## src/rtl/dsp_clk_sequencer.sv

```systemverilog
// rtl/dsp_clk_sequencer.sv - PLL-lock sequencer producing DSP reset, 20 MHz clock enable and sample tick
//
// Purpose:
//   Holds the DSP datapath in reset until the PLL lock has been stable for
//   SETTLE_CYCLES cycles. It then produces a ce_20 enable every CE_DIV cycles
//   and a sample_tick every SAMPLE_DIV cycles. Both can be realigned by an
//   external sync pulse. Loss of lock while running forces a one-cycle FAULT
//   and sets the sticky lock_lost flag.
//
// Ports:
//   clk          200 MHz clock (PLL CLKOP)
//   rst          asynchronous active-high reset
//   pll_lock     PLL lock, asynchronous to clk
//   sync_in      external phase-alignment pulse, asynchronous
//   clr_fault    synchronous single-cycle clear of lock_lost
//   rst_dsp      registered datapath reset, active-high
//   ce_20        one-cycle enable every CE_DIV cycles while running
//   sample_tick  one-cycle tick every SAMPLE_DIV cycles, coincides with ce_20
//   sample_idx   sample_tick count since RUN entry or last sync
//   state        0 WAIT_LOCK, 1 SETTLE, 2 RUN, 3 FAULT
//   lock_lost    sticky flag: lock lost while in RUN

module dsp_clk_sequencer #(
    parameter int CE_DIV        = 10,
    parameter int SAMPLE_DIV    = 200,
    parameter int SETTLE_CYCLES = 1024,
    parameter int SYNC_STAGES   = 2
) (
    input  logic        clk,
    input  logic        rst,
    input  logic        pll_lock,
    input  logic        sync_in,
    input  logic        clr_fault,
    output logic        rst_dsp,
    output logic        ce_20,
    output logic        sample_tick,
    output logic [15:0] sample_idx,
    output logic [1:0]  state,
    output logic        lock_lost
);

    typedef enum logic [1:0] {
        WAIT_LOCK = 2'd0,
        SETTLE    = 2'd1,
        RUN       = 2'd2,
        FAULT     = 2'd3
    } state_t;

    localparam logic [7:0]  CE_LAST     = 8'(CE_DIV - 1);
    localparam logic [15:0] SMP_LAST    = 16'(SAMPLE_DIV - 1);
    localparam logic [15:0] SETTLE_LAST = 16'(SETTLE_CYCLES - 1);

    logic [SYNC_STAGES-1:0] lock_pipe_q;
    logic [SYNC_STAGES-1:0] sync_pipe_q;
    logic                   sync_s_d_q;

    state_t      state_q, state_d;
    logic [15:0] settle_q, settle_d;
    logic [7:0]  ce_cnt_q, ce_cnt_d;
    logic [15:0] smp_cnt_q, smp_cnt_d;
    logic [15:0] idx_q, idx_d;
    logic        rst_dsp_q, rst_dsp_d;
    logic        ce_20_q, ce_20_d;
    logic        tick_q, tick_d;
    logic        lock_lost_q, lock_lost_d;

    logic lock_s;
    logic sync_s;
    logic sync_edge;
    logic sync_edge_nx;

    assign lock_s    = lock_pipe_q[SYNC_STAGES-1];
    assign sync_s    = sync_pipe_q[SYNC_STAGES-1];
    assign sync_edge = sync_s & ~sync_s_d_q;

    // The sync edge seen in the next cycle is already visible one stage
    // earlier in the synchronizer. This lets ce_20/sample_tick stay registered
    // while still being suppressed in the cycle of the realignment edge.
    assign sync_edge_nx = sync_pipe_q[SYNC_STAGES-2] & ~sync_s;

    always_comb begin
        state_d   = state_q;
        settle_d  = settle_q;
        ce_cnt_d  = ce_cnt_q;
        smp_cnt_d = smp_cnt_q;
        idx_d     = idx_q;

        case (state_q)
            WAIT_LOCK: begin
                settle_d = '0;
                if (lock_s) begin
                    state_d = SETTLE;
                end
            end
            SETTLE: begin
                if (!lock_s) begin
                    state_d  = WAIT_LOCK;
                    settle_d = '0;
                end else if (settle_q == SETTLE_LAST) begin
                    state_d   = RUN;
                    settle_d  = '0;
                    ce_cnt_d  = '0;
                    smp_cnt_d = '0;
                    idx_d     = '0;
                end else begin
                    settle_d = settle_q + 16'd1;
                end
            end
            RUN: begin
                // Lock loss outranks a coincident sync edge.
                if (!lock_s) begin
                    state_d   = FAULT;
                    ce_cnt_d  = '0;
                    smp_cnt_d = '0;
                    idx_d     = '0;
                end else if (sync_edge) begin
                    ce_cnt_d  = '0;
                    smp_cnt_d = '0;
                    idx_d     = '0;
                end else begin
                    ce_cnt_d  = (ce_cnt_q == CE_LAST) ? 8'd0 : ce_cnt_q + 8'd1;
                    smp_cnt_d = (smp_cnt_q == SMP_LAST) ? 16'd0 : smp_cnt_q + 16'd1;
                    // A tick in this cycle bumps the index for the next one.
                    if (smp_cnt_q == SMP_LAST) begin
                        idx_d = idx_q + 16'd1;
                    end
                end
            end
            FAULT: begin
                state_d = WAIT_LOCK;
            end
            default: begin
                state_d = WAIT_LOCK;
            end
        endcase
    end

    always_comb begin
        rst_dsp_d = (state_d != RUN);
        ce_20_d   = (state_d == RUN) && (ce_cnt_d == CE_LAST) && !sync_edge_nx;
        tick_d    = (state_d == RUN) && (smp_cnt_d == SMP_LAST) && !sync_edge_nx;
        // Set on FAULT entry wins over a simultaneous clear.
        if (state_q == RUN && state_d == FAULT) begin
            lock_lost_d = 1'b1;
        end else if (clr_fault) begin
            lock_lost_d = 1'b0;
        end else begin
            lock_lost_d = lock_lost_q;
        end
    end

    always_ff @(posedge clk or posedge rst) begin
        if (rst) begin
            lock_pipe_q <= '0;
            sync_pipe_q <= '0;
            sync_s_d_q  <= 1'b0;
            state_q     <= WAIT_LOCK;
            settle_q    <= '0;
            ce_cnt_q    <= '0;
            smp_cnt_q   <= '0;
            idx_q       <= '0;
            rst_dsp_q   <= 1'b1;
            ce_20_q     <= 1'b0;
            tick_q      <= 1'b0;
            lock_lost_q <= 1'b0;
        end else begin
            lock_pipe_q <= {lock_pipe_q[SYNC_STAGES-2:0], pll_lock};
            sync_pipe_q <= {sync_pipe_q[SYNC_STAGES-2:0], sync_in};
            sync_s_d_q  <= sync_s;
            state_q     <= state_d;
            settle_q    <= settle_d;
            ce_cnt_q    <= ce_cnt_d;
            smp_cnt_q   <= smp_cnt_d;
            idx_q       <= idx_d;
            rst_dsp_q   <= rst_dsp_d;
            ce_20_q     <= ce_20_d;
            tick_q      <= tick_d;
            lock_lost_q <= lock_lost_d;
        end
    end

    assign rst_dsp     = rst_dsp_q;
    assign ce_20       = ce_20_q;
    assign sample_tick = tick_q;
    assign sample_idx  = idx_q;
    assign state       = state_q;
    assign lock_lost   = lock_lost_q;

endmodule
```

## config.mk

```make
export PLATFORM = ihp-sg13g2
export DESIGN_NAME = dsp_clk_sequencer
export DESIGN_NICKNAME = d
export VERILOG_FILES = /design/src/rtl/dsp_clk_sequencer.sv
export SDC_FILE = /design/constraint.sdc
export NUM_CORES = 1
export LEC_CHECK = 0
export ABC_AREA = 0
export BUFFER_PORTS_ARGS = -buffer_cell sg13g2_buf_4
export CAP_MARGIN = 0
export CORE_MARGIN = 22
export CORE_UTILIZATION = 35
export CTS_CLUSTER_SIZE = 5
export DETAILED_ROUTE_END_ITERATION = 10
export PLACE_DENSITY = 0.49
export SYNTH_ARGS = -nofsm -noshare
export SYNTH_HDL_FRONTEND = slang
export SYNTH_SLANG_ARGS = --single-unit
```

## constraint.sdc

```tcl
create_clock -name clk -period 1.9 [get_ports clk]
set_input_delay 0.38 -clock clk [delete_from_list [all_inputs] [get_ports clk]]
set_output_delay 0.38 -clock clk [all_outputs]
set_load 0.02 [all_outputs]
```

# Yosys cells after proc, flatten, opt, wreduce, memory -nomap -nowiden
# Index checks and enable logic that the tools add are counted.
# Widths: inputs -> output; s select.
# word_totals
ff_bits,67
inputBits,5
# op_classes
addsub,4
n_eq_ne,14
n_mux,28
n_bitwise,4
n_reduce_logical,11
# op_table
op,count
$mux 16,12
$pmux 16 s2,3
$add 16x1->16 const B,3
$mux 8,5
$eq 16x8->1 const B,2
$eq 16x10->1 const B,1
$eq 8x4->1 const B,2
$pmux 8 s2,1
$add 8x1->8 const B,1
$eq 2x2->1 const B,4
$mux 2,4
$pmux 2 s4,1
$ne 2x2->1 const B,3
$reduce_bool 2->1,3
$logic_and 1x1->1,5
$ne 4x4->1 const B,1
$reduce_and 4->1,1
$and 1x1->1,2
$eq 2x1->1 const B,1
$logic_not 2->1,1
$mux 1,2
$not 1->1,2
$logic_not 1->1,1

# Longest topological paths before layout
# Gate-level depths: netlist (run 1).
# depth
depth_word,8
depth_mapped,9
ltp_nobuf,7

# Worst setup path after synthesis (run 1)
# OpenSTA, ideal clock, no wires.
# synth_timing
kind,register -> register
startpoint,register settle_q[2]
endpoint,"register tick_q, in the netlist sample_tick"
arrival_ns,1.188
required_ns,1.765
setup_slack_ns,0.577
path_stages_with_launch,9
period_less_slack_ns,1.323
path_cell_list,dfrbpq_1 -> and4_2 -> and3_1 -> buf_8 -> a21oi_2 -> buf_8 -> o21ai_1 -> nand4_1 -> nor4_2
# synth_between
elab_chain_len,7
elab_cells_between_ends,11
# synth_rtl
element,line_no,text
start: declaration,58,"logic [15:0] settle_q, settle_d;"
start signal: assignment,171,settle_q <= settle_d;
$eq 16x10->1 *,99,end else if (settle_q == SETTLE_LAST) begin
$mux 16 / $mux 2 (equally long branches),99,
$mux 16 / $mux 2 (equally long branches),96,if (!lock_s) begin
$pmux 16 s2 / $pmux 2 s4 (equally long branches),88,case (state_q)
$eq 16x8->1 / $eq 2x2->1 (equally long branches),141,tick_d = (state_d == RUN) && (smp_cnt_d == SMP_LAST) && !sync_edge_nx;
$logic_and 1x1->1 * (2 in series),141,
named net tick_d,64,"logic tick_q, tick_d;"
end signal: assignment,177,tick_q <= tick_d;
end: declaration,64,
# The timed path passes the listed nets; every way through them passes the cells marked *.
# A chain may end at the register's enable or synchronous reset.

# Worst setup path in the final report (run 1)
# layout_timing
startpoint,register smp_cnt_q[3]
endpoint,"register idx_q[13], in the netlist sample_idx[13]"
# layout_between
elab_chain_len,3
# layout_rtl
element,line_no,text
start: declaration,60,"logic [15:0] smp_cnt_q, smp_cnt_d;"
start signal: assignment,173,smp_cnt_q <= smp_cnt_d;
$eq 16x8->1,124,if (smp_cnt_q == SMP_LAST) begin
$ne 4x4->1 (no line),-,
$reduce_and 4->1 (no line),-,
end signal: assignment,174,idx_q <= idx_d;
end: declaration,61,"logic [15:0] idx_q, idx_d;"
# Every way passes these cells.

==> results.py, run 1 <==
metrics = {
    "outcome": {
        "status": "complete, but fails checks",
        "violations": "max-fanout violations",
    },
    "timing": {
        "fin_skew_ns": 0.00623,
        "drv_fanout": 1,
        "rsz0062_at_grt": "false",
        "final.setup.tns_ns": 0,
        "hold_viol": 0,
        "max_freq_mhz": 596,
        "relSlewSlack_pct": 84.6,
        "worstMarginPinSlew_ns": 0.385,
        "final.min_clock_period_ns": 1.68,
        "finalCritPeriodShare_pct": 88.4,
        "final-max-slew-violation-count": 0,
        "finalSetupViolCount": 0,
    },
    "pwr": {
        "p_sw_share_pct": 15.1,
        "power_frac_seq_pct": 62.9,
        "switchingPower_uw": 459,
        "ir_worst_vdd_uv": 3200,
        "combPwrFrac_pct": 1.7,
        "leakage_nw": 729,
        "power.density_nw_per_um2": 404,
        "clock_power_share_pct": 35.4,
        "p_int_mw": 2.58,
    },
    "global_routing": {
        "metal2_usage_pct": 12.1,
        "grtUsagemetal3_pct": 8.84,
        "grt_pass1_wl_um": 19600,
        "grt_max_degree": 17,
        "track_usage_pct": 5.14,
        "antenna_found_initial": 0,
        "global_route.usage.metal4_pct": 0,
        "overflow": 0,
        "grt.busiest_layer": "Metal2",
        "first_global_vias": 3190,
    },
    "clocking": {
        "numCtsBuffers": 17,
        "cts_sinks": 67,
        "clock_path_buffers": 2,
        "htreeDepth": 4,
        "cts_resized": 0,
        "holdBufCountCts": 0,
        "cts_tree": "done",
        "path_clk_slew_ns": 0.03,
        "clockRootBuffer": "buf_4",
        "postCtsSetupRepairBufs": 0,
        "clk-insertion-delay-late_ns": 0.34,
    },
    "floorplan": {
        "initial_core_util_pct": 35.4,
        "core_area_um2": 18700,
        "fp.dieH_um": 182,
        "rows": 36,
        "taps": 0,
        "io_pins": 27,
        "die_x_um": 182,
        "dieArea_um2": 32900,
    },
    "yosys": {
        "yosys_warnings": 1,
        "synthCells": 412,
        "synth_nets": 417,
        "syn_area_per_cell_um2": 16.1,
        "ys_seq_area_share_pct": 49.6,
        "synth-main-ff-cell": "dfrbpq_1",
        "synth-seq-cells": 67,
        "synth_cell_types": 34,
        "synth_area_um2": 6620,
    },
    "setup_path": {
        "cp.arrival_ns": 1.88,
        "crit_slowest_cell": "a221oi_1",
        "cp_max_fo": 8,
        "critical_path_buf_inv_count": 1,
        "crit_chain": "nor4_1 -> nand2_1 -> or3_1 -> a221oi_1 -> buf_1 -> a21o_1 -> a22oi_1",
        "worst_path_largest_cell_delay_ns": 0.32,
        "end_kind": "flop",
        "required_ns": 2.10,
        "start_kind": "flop",
        "crit_type": "reg -> reg",
        "critPathTopFamily": "simple AND/OR/NAND/NOR gates",
    },
    "route": {
        "via_count": 3144,
        "wl_per_cell_um": 24.3,
        "ant_nets": 0,
        "drc": 0,
        "drt_pre_antenna_iters": 4,
        "routed_wirelength_um": 11900,
        "drt_iter0_markers": 119,
        "viasPerCell": 6.42,
    },
    "final_layout": {
        "fin_util_pct": 40.4,
        "syn2layout_area_growth_pct": 13.9,
        "drive_gt1_share_pct": 10.6,
        "antenna_cells": 0,
        "finalNetCount": 484,
    },
    "flow_run": {
        "maxCapViolations": 0,
    },
    "place": {
        "gp_congestion": 0.501,
        "port_buffers": 26,
        "hpwl_um": 8900,
    },
    "min_path": {
        "worstHoldPathType": "in -> reg",
    },
}
[per-stage QoR]
stage                     power (mW)  instance area [um^2]  instances  setup slack (ns)  hold slack, ns
final                           3.04                  7540        490             0.221           0.134
after global routing            3.14                  7540        490            0.0970          0.0940
after CTS                       3.07                  7540        490             0.223           0.118
after detailed placement        1.99                  7080        460             0.233           0.195
after global placement          1.99                  7080        460             0.256           0.191
after floorplan                 1.96                  6620        412             0.141           0.184
[layout make-up]
class | count | area [um^2]
sequential | 67 | 3280
clock buffer | 17 | 392
timing repair buffer | 71 | 706
clock inverter | 13 | 70.8
inverter | 26 | 143
fill | 1187 | 11100
multi-input combinational | 296 | 2940
[cells in the mapped netlist (8+ instances only)]
cell type,n,area share (%)
dfrbpq_1,67,50
o21ai_1,59,8.1
nand2_1,27,3.0
inv_1,25,2.1
nor2_1,25,2.7
nand3_1,23,3.2
a21o_1,22,4.2
a21oi_1,20,2.7
a22oi_1,13,2.1
and2_1,13,1.8
nand4_1,13,2.1
buf_1,11,1.2
nor3_1,11,1.5
and3_1,9,1.7
nand3b_1,9,1.7
buf_2,8,1.1
or2_1,8,1.1
[registers in the layout, indices dropped and copies added (netlist names)]
name and count:
sample_idx 16, settle_q 16, smp_cnt_q 16, ce_cnt_q 8, lock_pipe_q 2, state 2
sync_pipe_q 2, ce_20 1, lock_lost 1, rst_dsp 1, sample_tick 1, sync_s_d_q 1
[worst reg2reg max path, stage delays in order, from the launching register on]
cell and delay (ns):
dfrbpq_1 0.24, nor4_1 0.18, nand2_1 0.13, or3_1 0.22
a221oi_1 0.32, buf_1 0.24, a21o_1 0.15, a22oi_1 0.06
[power groups by stage]
stage / logic (mW) / clock network [mW] / registers, mW
global placement: 0.0531 / 0 / 1.93
detailed placement: 0.0530 / 0 / 1.93
global route: 0.0588 / 1.17 / 1.91
floorplan: 0.0285 / 0 / 1.94
finish: 0.0522 / 1.08 / 1.91
CTS: 0.0537 / 1.11 / 1.91
[routing by layer]
layer / wire length [um] / up-vias / share of wire, %
Metal5: 0 / - / 0
Metal3: 5820 / 40 / 49
Metal4: 158 / 0 / 1.3
Metal1: - / 1666 / -
Metal2: 5940 / 1438 / 50
[kinds of logic (layout without fill, tap and decap cells)]
kind of cell              Yosys count  count (layout)  share of synthesized area (%)
AOI/OAI and AO/OA                 118             118                           18.1
xor gates and xnor gates            5               5                           1.10
buffers and inverters              49             127                           5.90
DFF                                67              67                           49.6
muxes                               1               1                          0.274
and+or+nand+nor                   172             172                           25.1
[cell usage in the layout (no fill, tap or decap), drive strengths merged]
master / instances
nor3: 13
xnor2: 3
o21ai: 59
nor2b: 5
and2: 13
dfrbpq: 67
or4: 1
a21oi: 21
nand3: 23
buf: 88
and4: 5
inv: 39
nand4: 13
a22oi: 13
nand2: 27
and3: 9
xor2: 2
or2: 8
nor2: 26
or3: 4
nor4: 9
a221oi: 3
nand3b: 9
nand2b: 7
a21o: 22
mux2: 1
[path summary, 6_finish.rpt]
kind / cells after the start / slack (ns) / endpoint / startpoint
hold / removal: 1 / 0.13 / sync_pipe_q[0]$_DFF_PP0_ / sync_in
min in group asynchronous: 3 / 0.47 / smp_cnt_q[5]$_DFF_PP0_ / rst
setup reg to reg: 7 / 0.22 / sample_idx[13]$_DFFE_PP0P_ / smp_cnt_q[3]$_DFF_PP0_
hold reg to reg: 0 / 0.20 / lock_pipe_q[1]$_DFF_PP0_ / lock_pipe_q[0]$_DFF_PP0_
max in group asynchronous: 4 / 1.12 / ce_cnt_q[7]$_DFF_PP0_ / rst
setup / recovery: 7 / 0.22 / sample_idx[13]$_DFFE_PP0P_ / smp_cnt_q[3]$_DFF_PP0_
Note: power is estimated with default switching activity, not from simulation.
==> run 2, diff against run 1 <==
BUFFER_PORTS_ARGS = unset   (was -buffer_cell sg13g2_buf_4)
DONT_BUFFER_PORTS = 1   (was unset)
PLACE_DENSITY = 0.47   (was 0.49)
==> run 2 against run 1 <==
  * Cell count fell by 6.1%
  * Flip-flop and latch count unchanged
  * Combinational power decreased by 14%
  * Setup slack improved by 0.071 ns
  * Non-clock buffer count fell by 30
  * Clock power barely moved
  * Power fell by 0.20%
  * Utilization fell by 2.1 points
  * The run still ends with max-fanout violations unresolved
==> results.py, run 2 (synthesized netlist as in run 1, its figures left out) <==
metrics = {
    "outcome": {
        "status": "complete, but fails checks",
        "violations": "max-fanout violations",
    },
    "clocking": {
        "postCtsSetupRepairBufs": 0,
        "path_clk_slew_ns": 0.04,
        "numCtsBuffers": 17,
        "clk-insertion-delay-late_ns": 0.33,
        "htreeDepth": 4,
        "clockRootBuffer": "buf_4",
        "cts_tree": "done",
        "cts_sinks": 67,
        "cts_resized": 0,
        "holdBufCountCts": 0,
        "clock_path_buffers": 2,
    },
    "route": {
        "via_count": 3083,
        "viasPerCell": 6.70,
        "drc": 0,
        "routed_wirelength_um": 12000,
        "drt_iter0_markers": 107,
        "ant_nets": 0,
        "drt_pre_antenna_iters": 4,
        "wl_per_cell_um": 26.1,
    },
    "final_layout": {
        "drive_gt1_share_pct": 6.30,
        "fill_cells": 1187,
        "layoutNonFillerInstCount": 460,
        "syn2layout_area_growth_pct": 7.87,
        "finalNetCount": 454,
        "layout_common_cells": "dfrbpq_1 (67), o21ai_1 (59), inv_1 (38), buf_1 (37), nand2_1 (27)",
        "layout_commonest_cell": "dfrbpq_1",
        "antenna_cells": 0,
    },
    "setup_path": {
        "cp_max_fo": 8,
        "required_ns": 2.09,
        "crit_type": "reg -> reg",
        "r2r_start": "settle_q[1]$_DFFE_PP0P_",
        "start_kind": "flop",
        "ff2ff_setup_slack_ns": 0.29,
        "r2r_cells": 8,
        "timing.rr.end": "ce_20$_DFF_PP0_",
        "cp.arrival_ns": 1.80,
        "end_kind": "flop",
    },
    "timing": {
        "final-max-slew-violation-count": 0,
        "hold_ws_ns": 0.0733,
        "finalCritPeriodShare_pct": 84.6,
        "hold_viol": 0,
        "relSlewSlack_pct": 81.9,
        "finalSetupViolCount": 0,
        "drv_fanout": 1,
        "fin_skew_ns": 0.00390,
        "final.min_clock_period_ns": 1.61,
        "rsz0062_at_grt": "false",
        "max_freq_mhz": 622,
        "worstMarginPinSlew_ns": 0.453,
        "final.setup.tns_ns": 0,
    },
    "floorplan": {
        "initial_core_util_pct": 35.4,
        "fp.dieH_um": 182,
        "io_pins": 27,
        "taps": 0,
        "core_area_um2": 18700,
        "die_x_um": 182,
        "dieArea_um2": 32900,
        "rows": 36,
    },
    "min_path": {
        "worstHoldPathType": "in -> reg",
        "hold_path_end": "lock_pipe_q[0]$_DFF_PP0_",
        "min_from": "pll_lock",
        "holdPathStages": 0,
    },
    "global_routing": {
        "grt_pass1_wl_um": 19100,
        "first_global_vias": 3071,
        "overflow": 0,
        "track_usage_pct": 5.05,
        "grt_max_degree": 17,
        "antenna_found_initial": 0,
    },
    "pwr": {
        "leakage_nw": 748,
        "power.density_nw_per_um2": 425,
        "ir_worst_vdd_uv": 6480,
    },
    "place": {
        "hpwl_um": 9000,
        "dp.cells": 430,
        "port_buffers": 0,
        "gp_congestion": 0.498,
    },
    "flow_run": {
        "maxCapViolations": 0,
    },
}
-- run 2: power by group --
group / switching (mW) / total [mW] / internal (mW)
Clock: 0.423 / 1.08 / 0.654
Combinational: 0.0321 / 0.0450 / 0.0129
Sequential: 0.00430 / 1.91 / 1.91
Total: 0.459 / 3.04 / 2.58
-- run 2: worst max path at each step --
stage,start,endpoint,slack (ns),cells past startpoint
after global routing,settle_q[2]$_DFFE_PP0P_,ce_20$_DFF_PP0_,0.14,8
final,settle_q[1]$_DFFE_PP0P_,ce_20$_DFF_PP0_,0.29,8
after detailed placement,settle_q[2]$_DFFE_PP0P_,ce_20$_DFF_PP0_,0.30,8
after CTS,settle_q[2]$_DFFE_PP0P_,sample_tick$_DFF_PP0_,0.29,7
after global placement,smp_cnt_q[3]$_DFF_PP0_,sample_tick$_DFF_PP0_,0.33,6
after floorplan,rst,ce_20$_DFF_PP0_,0.14,1
-- run 2: critical path: stages (launching register included) --
cell,delay [ns]
dfrbpq_1,0.22
and4_2,0.23
and3_1,0.23
a21oi_2,0.18
inv_2,0.06
buf_1,0.18
a21oi_1,0.12
or2_1,0.13
nor4_1,0.13
-- run 2: area by class of cell --
type,instances,area [um^2],area share (%)
Clock buffer,17,392,5.49
Clock inverter,13,70.8,0.991
Inverter,26,143,2.01
Multi-Input combinational cell,296,2940,41.3
Sequential cell,67,3280,46.0
Timing Repair Buffer,41,305,4.27
-- run 2: stage by stage --
stage / setup WS, ns / power (mW) / instance area [um^2] / util, %
final: 0.292 / 3.04 / 7140 / 38.2
after detailed placement: 0.298 / 1.98 / 6680 / 35.7
after CTS: 0.294 / 3.06 / 7140 / 38.2
after floorplan: 0.141 / 1.96 / 6620 / -
after global routing: 0.137 / 3.13 / 7140 / 38.2
after global placement: 0.329 / 1.98 / 6680 / 35.7
-- run 2: routing by layer --
| metal | part of all wire [%] | vias to the layer above | wire [um] | track usage [%] |
|---|---|---|---|---|
| Metal3 | 50 | 37 | 6000 | 9.00 |
| Metal2 | 49 | 1433 | 5840 | 11.4 |
| Metal1 | - | 1611 | - | - |
| Metal5 | 0.11 | - | 13 | 0 |
| Metal4 | 1.2 | 2 | 140 | 0 |
==> run 3, diff against run 2 <==
ABC_AREA = 1   (was 0)
PLACE_DENSITY = 0.49   (was 0.47)
clock period = 1.4 ns   (was 1.9 ns; I/O delays follow)
==> run 3 against run 2 <==
  * Non-clock buffer count rose by 73
  * Die area shrank 5.0%
  * The flow finishes with violations (max-fanout violations, negative setup slack)
  * Worst hold slack got worse by 0.036 ns
  * Utilization increased by 6.7 points
  * Sequential share of layout area fell by 2.8 points
  * Global-route usage increased by 0.13 points
  * Clock-buffer cell count is the same
  * Clock power increased by 35%
==> results.py, run 3 <==
metrics = {
    "final_layout": {
        "drive_gt1_share_pct": 16.7,
        "layout_commonest_cell": "buf_1",
        "syn2layout_area_growth_pct": 23.6,
        "layout.area.seq_um2": 3300,
        "antenna_cells": 0,
        "finalNetCount": 557,
        "multi_input_area_um2": 2490,
        "layout_common_cells": "buf_1 (96), inv_1 (87), nand2_1 (63), dfrbpq_1 (58), nand3_1 (42)",
        "fill_cells": 1082,
    },
    "floorplan": {
        "die_x_um": 177,
        "rows": 34,
        "initial_core_util_pct": 36.3,
        "dieArea_um2": 31300,
        "fp.dieH_um": 177,
        "taps": 0,
        "core_area_um2": 17000,
        "io_pins": 27,
    },
    "timing": {
        "hold_viol": 0,
        "fin_skew_ns": 0.0136,
        "finalCritPeriodShare_pct": 103,
        "max_freq_mhz": 695,
        "drv_fanout": 1,
        "worstMarginPinSlew_ns": 0.201,
        "setup_slack_ns": -0.0379,
        "hold_ws_ns": 0.0374,
        "rsz0062_at_grt": "true",
        "relSlewSlack_pct": 92.0,
        "finalSetupViolCount": 3,
        "final-max-slew-violation-count": 0,
        "final.min_clock_period_ns": 1.44,
    },
    "setup_path": {
        "end_kind": "flop",
        "worst_path_largest_cell_delay_ns": 0.19,
        "crit_slowest_cell": "dfrbpq_1",
        "required_ns": 1.62,
        "crit_chain": "nand2_2 -> nor2_2 -> nand2_2 -> nor3_2 -> nand3_1 -> buf_2 -> nand3_1 -> nand2_1 -> nor2_2 -> nor2b_2 -> nand2_2 -> nor2_2 -> nand2_2 -> nor2_2",
        "cp_max_fo": 6,
        "cp.arrival_ns": 1.66,
        "critPathTopFamily": "simple AND/OR/NAND/NOR gates",
        "critical_path_buf_inv_count": 1,
        "crit_type": "reg -> reg",
        "start_kind": "flop",
    },
    "global_routing": {
        "grt_pass1_wl_um": 18300,
        "metal2_usage_pct": 12.8,
        "global_route.usage.metal4_pct": 0,
        "grtUsagemetal3_pct": 8.37,
        "grt.busiest_layer": "Metal2",
        "overflow": 0,
        "first_global_vias": 3177,
        "grt_max_degree": 17,
        "track_usage_pct": 5.17,
        "antenna_found_initial": 0,
    },
    "yosys": {
        "yosysTopAreaCellShare_pct": 53.1,
        "synth-seq-cells": 67,
        "synth_area_um2": 6180,
        "syn_area_per_cell_um2": 14.5,
        "synth-main-ff-cell": "dfrbpq_1",
        "ys_seq_area_share_pct": 53.1,
        "yosysMostFrequentCell": "inv_1",
        "synthCells": 426,
        "yosys_warnings": 1,
        "synth_nets": 431,
        "yosys-top-cells-area": "dfrbpq_1 (53%), nand2_1 (8.9%), inv_1 (7.0%)",
        "synth_cell_types": 29,
        "yosysTopAreaCell": "dfrbpq_1",
        "synthTopCellsByCount": "inv_1 (80), nand2_1 (76), dfrbpq_1 (67)",
    },
    "clocking": {
        "numCtsBuffers": 17,
        "cts_tree": "done",
        "clock_path_buffers": 2,
        "clockRootBuffer": "buf_4",
        "clk-insertion-delay-late_ns": 0.34,
        "path_clk_slew_ns": 0.03,
        "htreeDepth": 4,
        "cts_sinks": 67,
    },
    "route": {
        "wl_per_cell_um": 20.0,
        "drt-metal2-wl_um": 6270,
        "via_count": 3058,
        "ant_nets": 0,
        "drt_pre_antenna_iters": 4,
        "dr_wl_metal4_um": 93,
        "route.metal3.wl_um": 4910,
        "drt_iter0_markers": 114,
        "routed_wirelength_um": 11300,
        "viasPerCell": 5.43,
        "drc": 0,
    },
    "outcome": {
        "status": "complete, but fails checks",
        "violations": "max-fanout violations, negative setup slack",
    },
    "pwr": {
        "ir_worst_vdd_uv": 13800,
        "leakage_nw": 614,
        "power.density_nw_per_um2": 540,
        "total_power_mw": 4.12,
    },
    "place": {
        "port_buffers": 0,
        "gp_congestion": 0.466,
        "hpwl_um": 8560,
    },
    "flow_run": {
        "maxCapViolations": 0,
    },
    "min_path": {
        "worstHoldPathType": "in -> reg",
    },
}
run 3: cells by family (layout without fill, tap and decap cells):
group,Yosys count,in the layout,synth area share [%]
flops,67,67,53.1
simple gates,212,212,29.2
buf+inv,89,226,8.66
xor+xnor,3,3,0.705
compound gates,55,55,8.34
run 3: metrics by stage:
stage,setup WS [ns],setup TNS [ns],instance area (um^2),utilization [%],instances
after floorplan,0.0343,0,6180,-,426
after global placement,-0.0653,-0.0653,6810,40.0,514
after detailed placement,-0.126,-0.297,6810,40.0,514
after CTS,-0.0657,-0.119,7400,43.5,552
after global routing,-0.167,-2.08,7640,44.9,563
final,-0.0379,-0.0491,7640,44.9,563
run 3: area by class of cell:
cell class / count / area share (%)
Timing Repair Buffer: 114 / 12.0
Clock buffer: 17 / 5.13
Sequential cell: 67 / 43.2
Clock inverter: 13 / 0.926
Multi-Input combinational cell: 270 / 32.7
Inverter: 82 / 6.08
run 3: worst register-to-register path, stage delays in order, from the launching register on:
cell      delay [ns]
dfrbpq_1        0.19
nand2_2         0.06
nor2_2          0.07
nand2_2         0.07
nor3_2          0.10
nand3_1         0.15
buf_2           0.15
nand3_1         0.05
nand2_1         0.08
nor2_2          0.07
nor2b_2         0.11
nand2_2         0.07
nor2_2          0.06
nand2_2         0.05
nor2_2          0.04
run 3: path summary, 6_finish.rpt:
| kind | cells after the start | startpoint | slack, ns | endpoint |
|---|---|---|---|---|
| setup / recovery | 14 | settle_q[1]$_DFFE_PP0P_ | -0.04 | sample_tick$_DFF_PP0_ |
| hold / removal | 1 | clr_fault | 0.04 | lock_lost$_DFFE_PP0P_ |
| setup reg to reg | 14 | settle_q[1]$_DFFE_PP0P_ | -0.04 | sample_tick$_DFF_PP0_ |
| hold reg to reg | 0 | lock_pipe_q[0]$_DFF_PP0_ | 0.20 | lock_pipe_q[1]$_DFF_PP0_ |
| max in group asynchronous | 3 | rst | 0.87 | sample_idx[12]$_DFFE_PP0P_ |
| min in group asynchronous | 1 | rst | 0.14 | sample_idx[3]$_DFFE_PP0P_ |
run 3: power breakdown:
| part | total (mW) | switching, mW | internal [mW] |
|---|---|---|---|
| clock | 1.46 | 0.576 | 0.888 |
| sequential | 2.60 | 0.00374 | 2.59 |
| combinational | 0.0609 | 0.0404 | 0.0204 |
| total | 4.12 | 0.620 | 3.50 |
run 3: layer usage:
metal | vias up | part of all wire, %
Metal1 | 1677 | -
Metal2 | 1349 | 56
Metal3 | 30 | 44
Metal4 | 2 | 0.82
Metal5 | - | 0.018
run 3: timing repair:
item                                    CTS  global route
hold buffers                              2             0
endpoints found under the setup margin   11            25
setup buffers                             6            11
pin swaps                                 5            28
endpoints found under the hold margin     2             0
gates resized for setup                  13            43
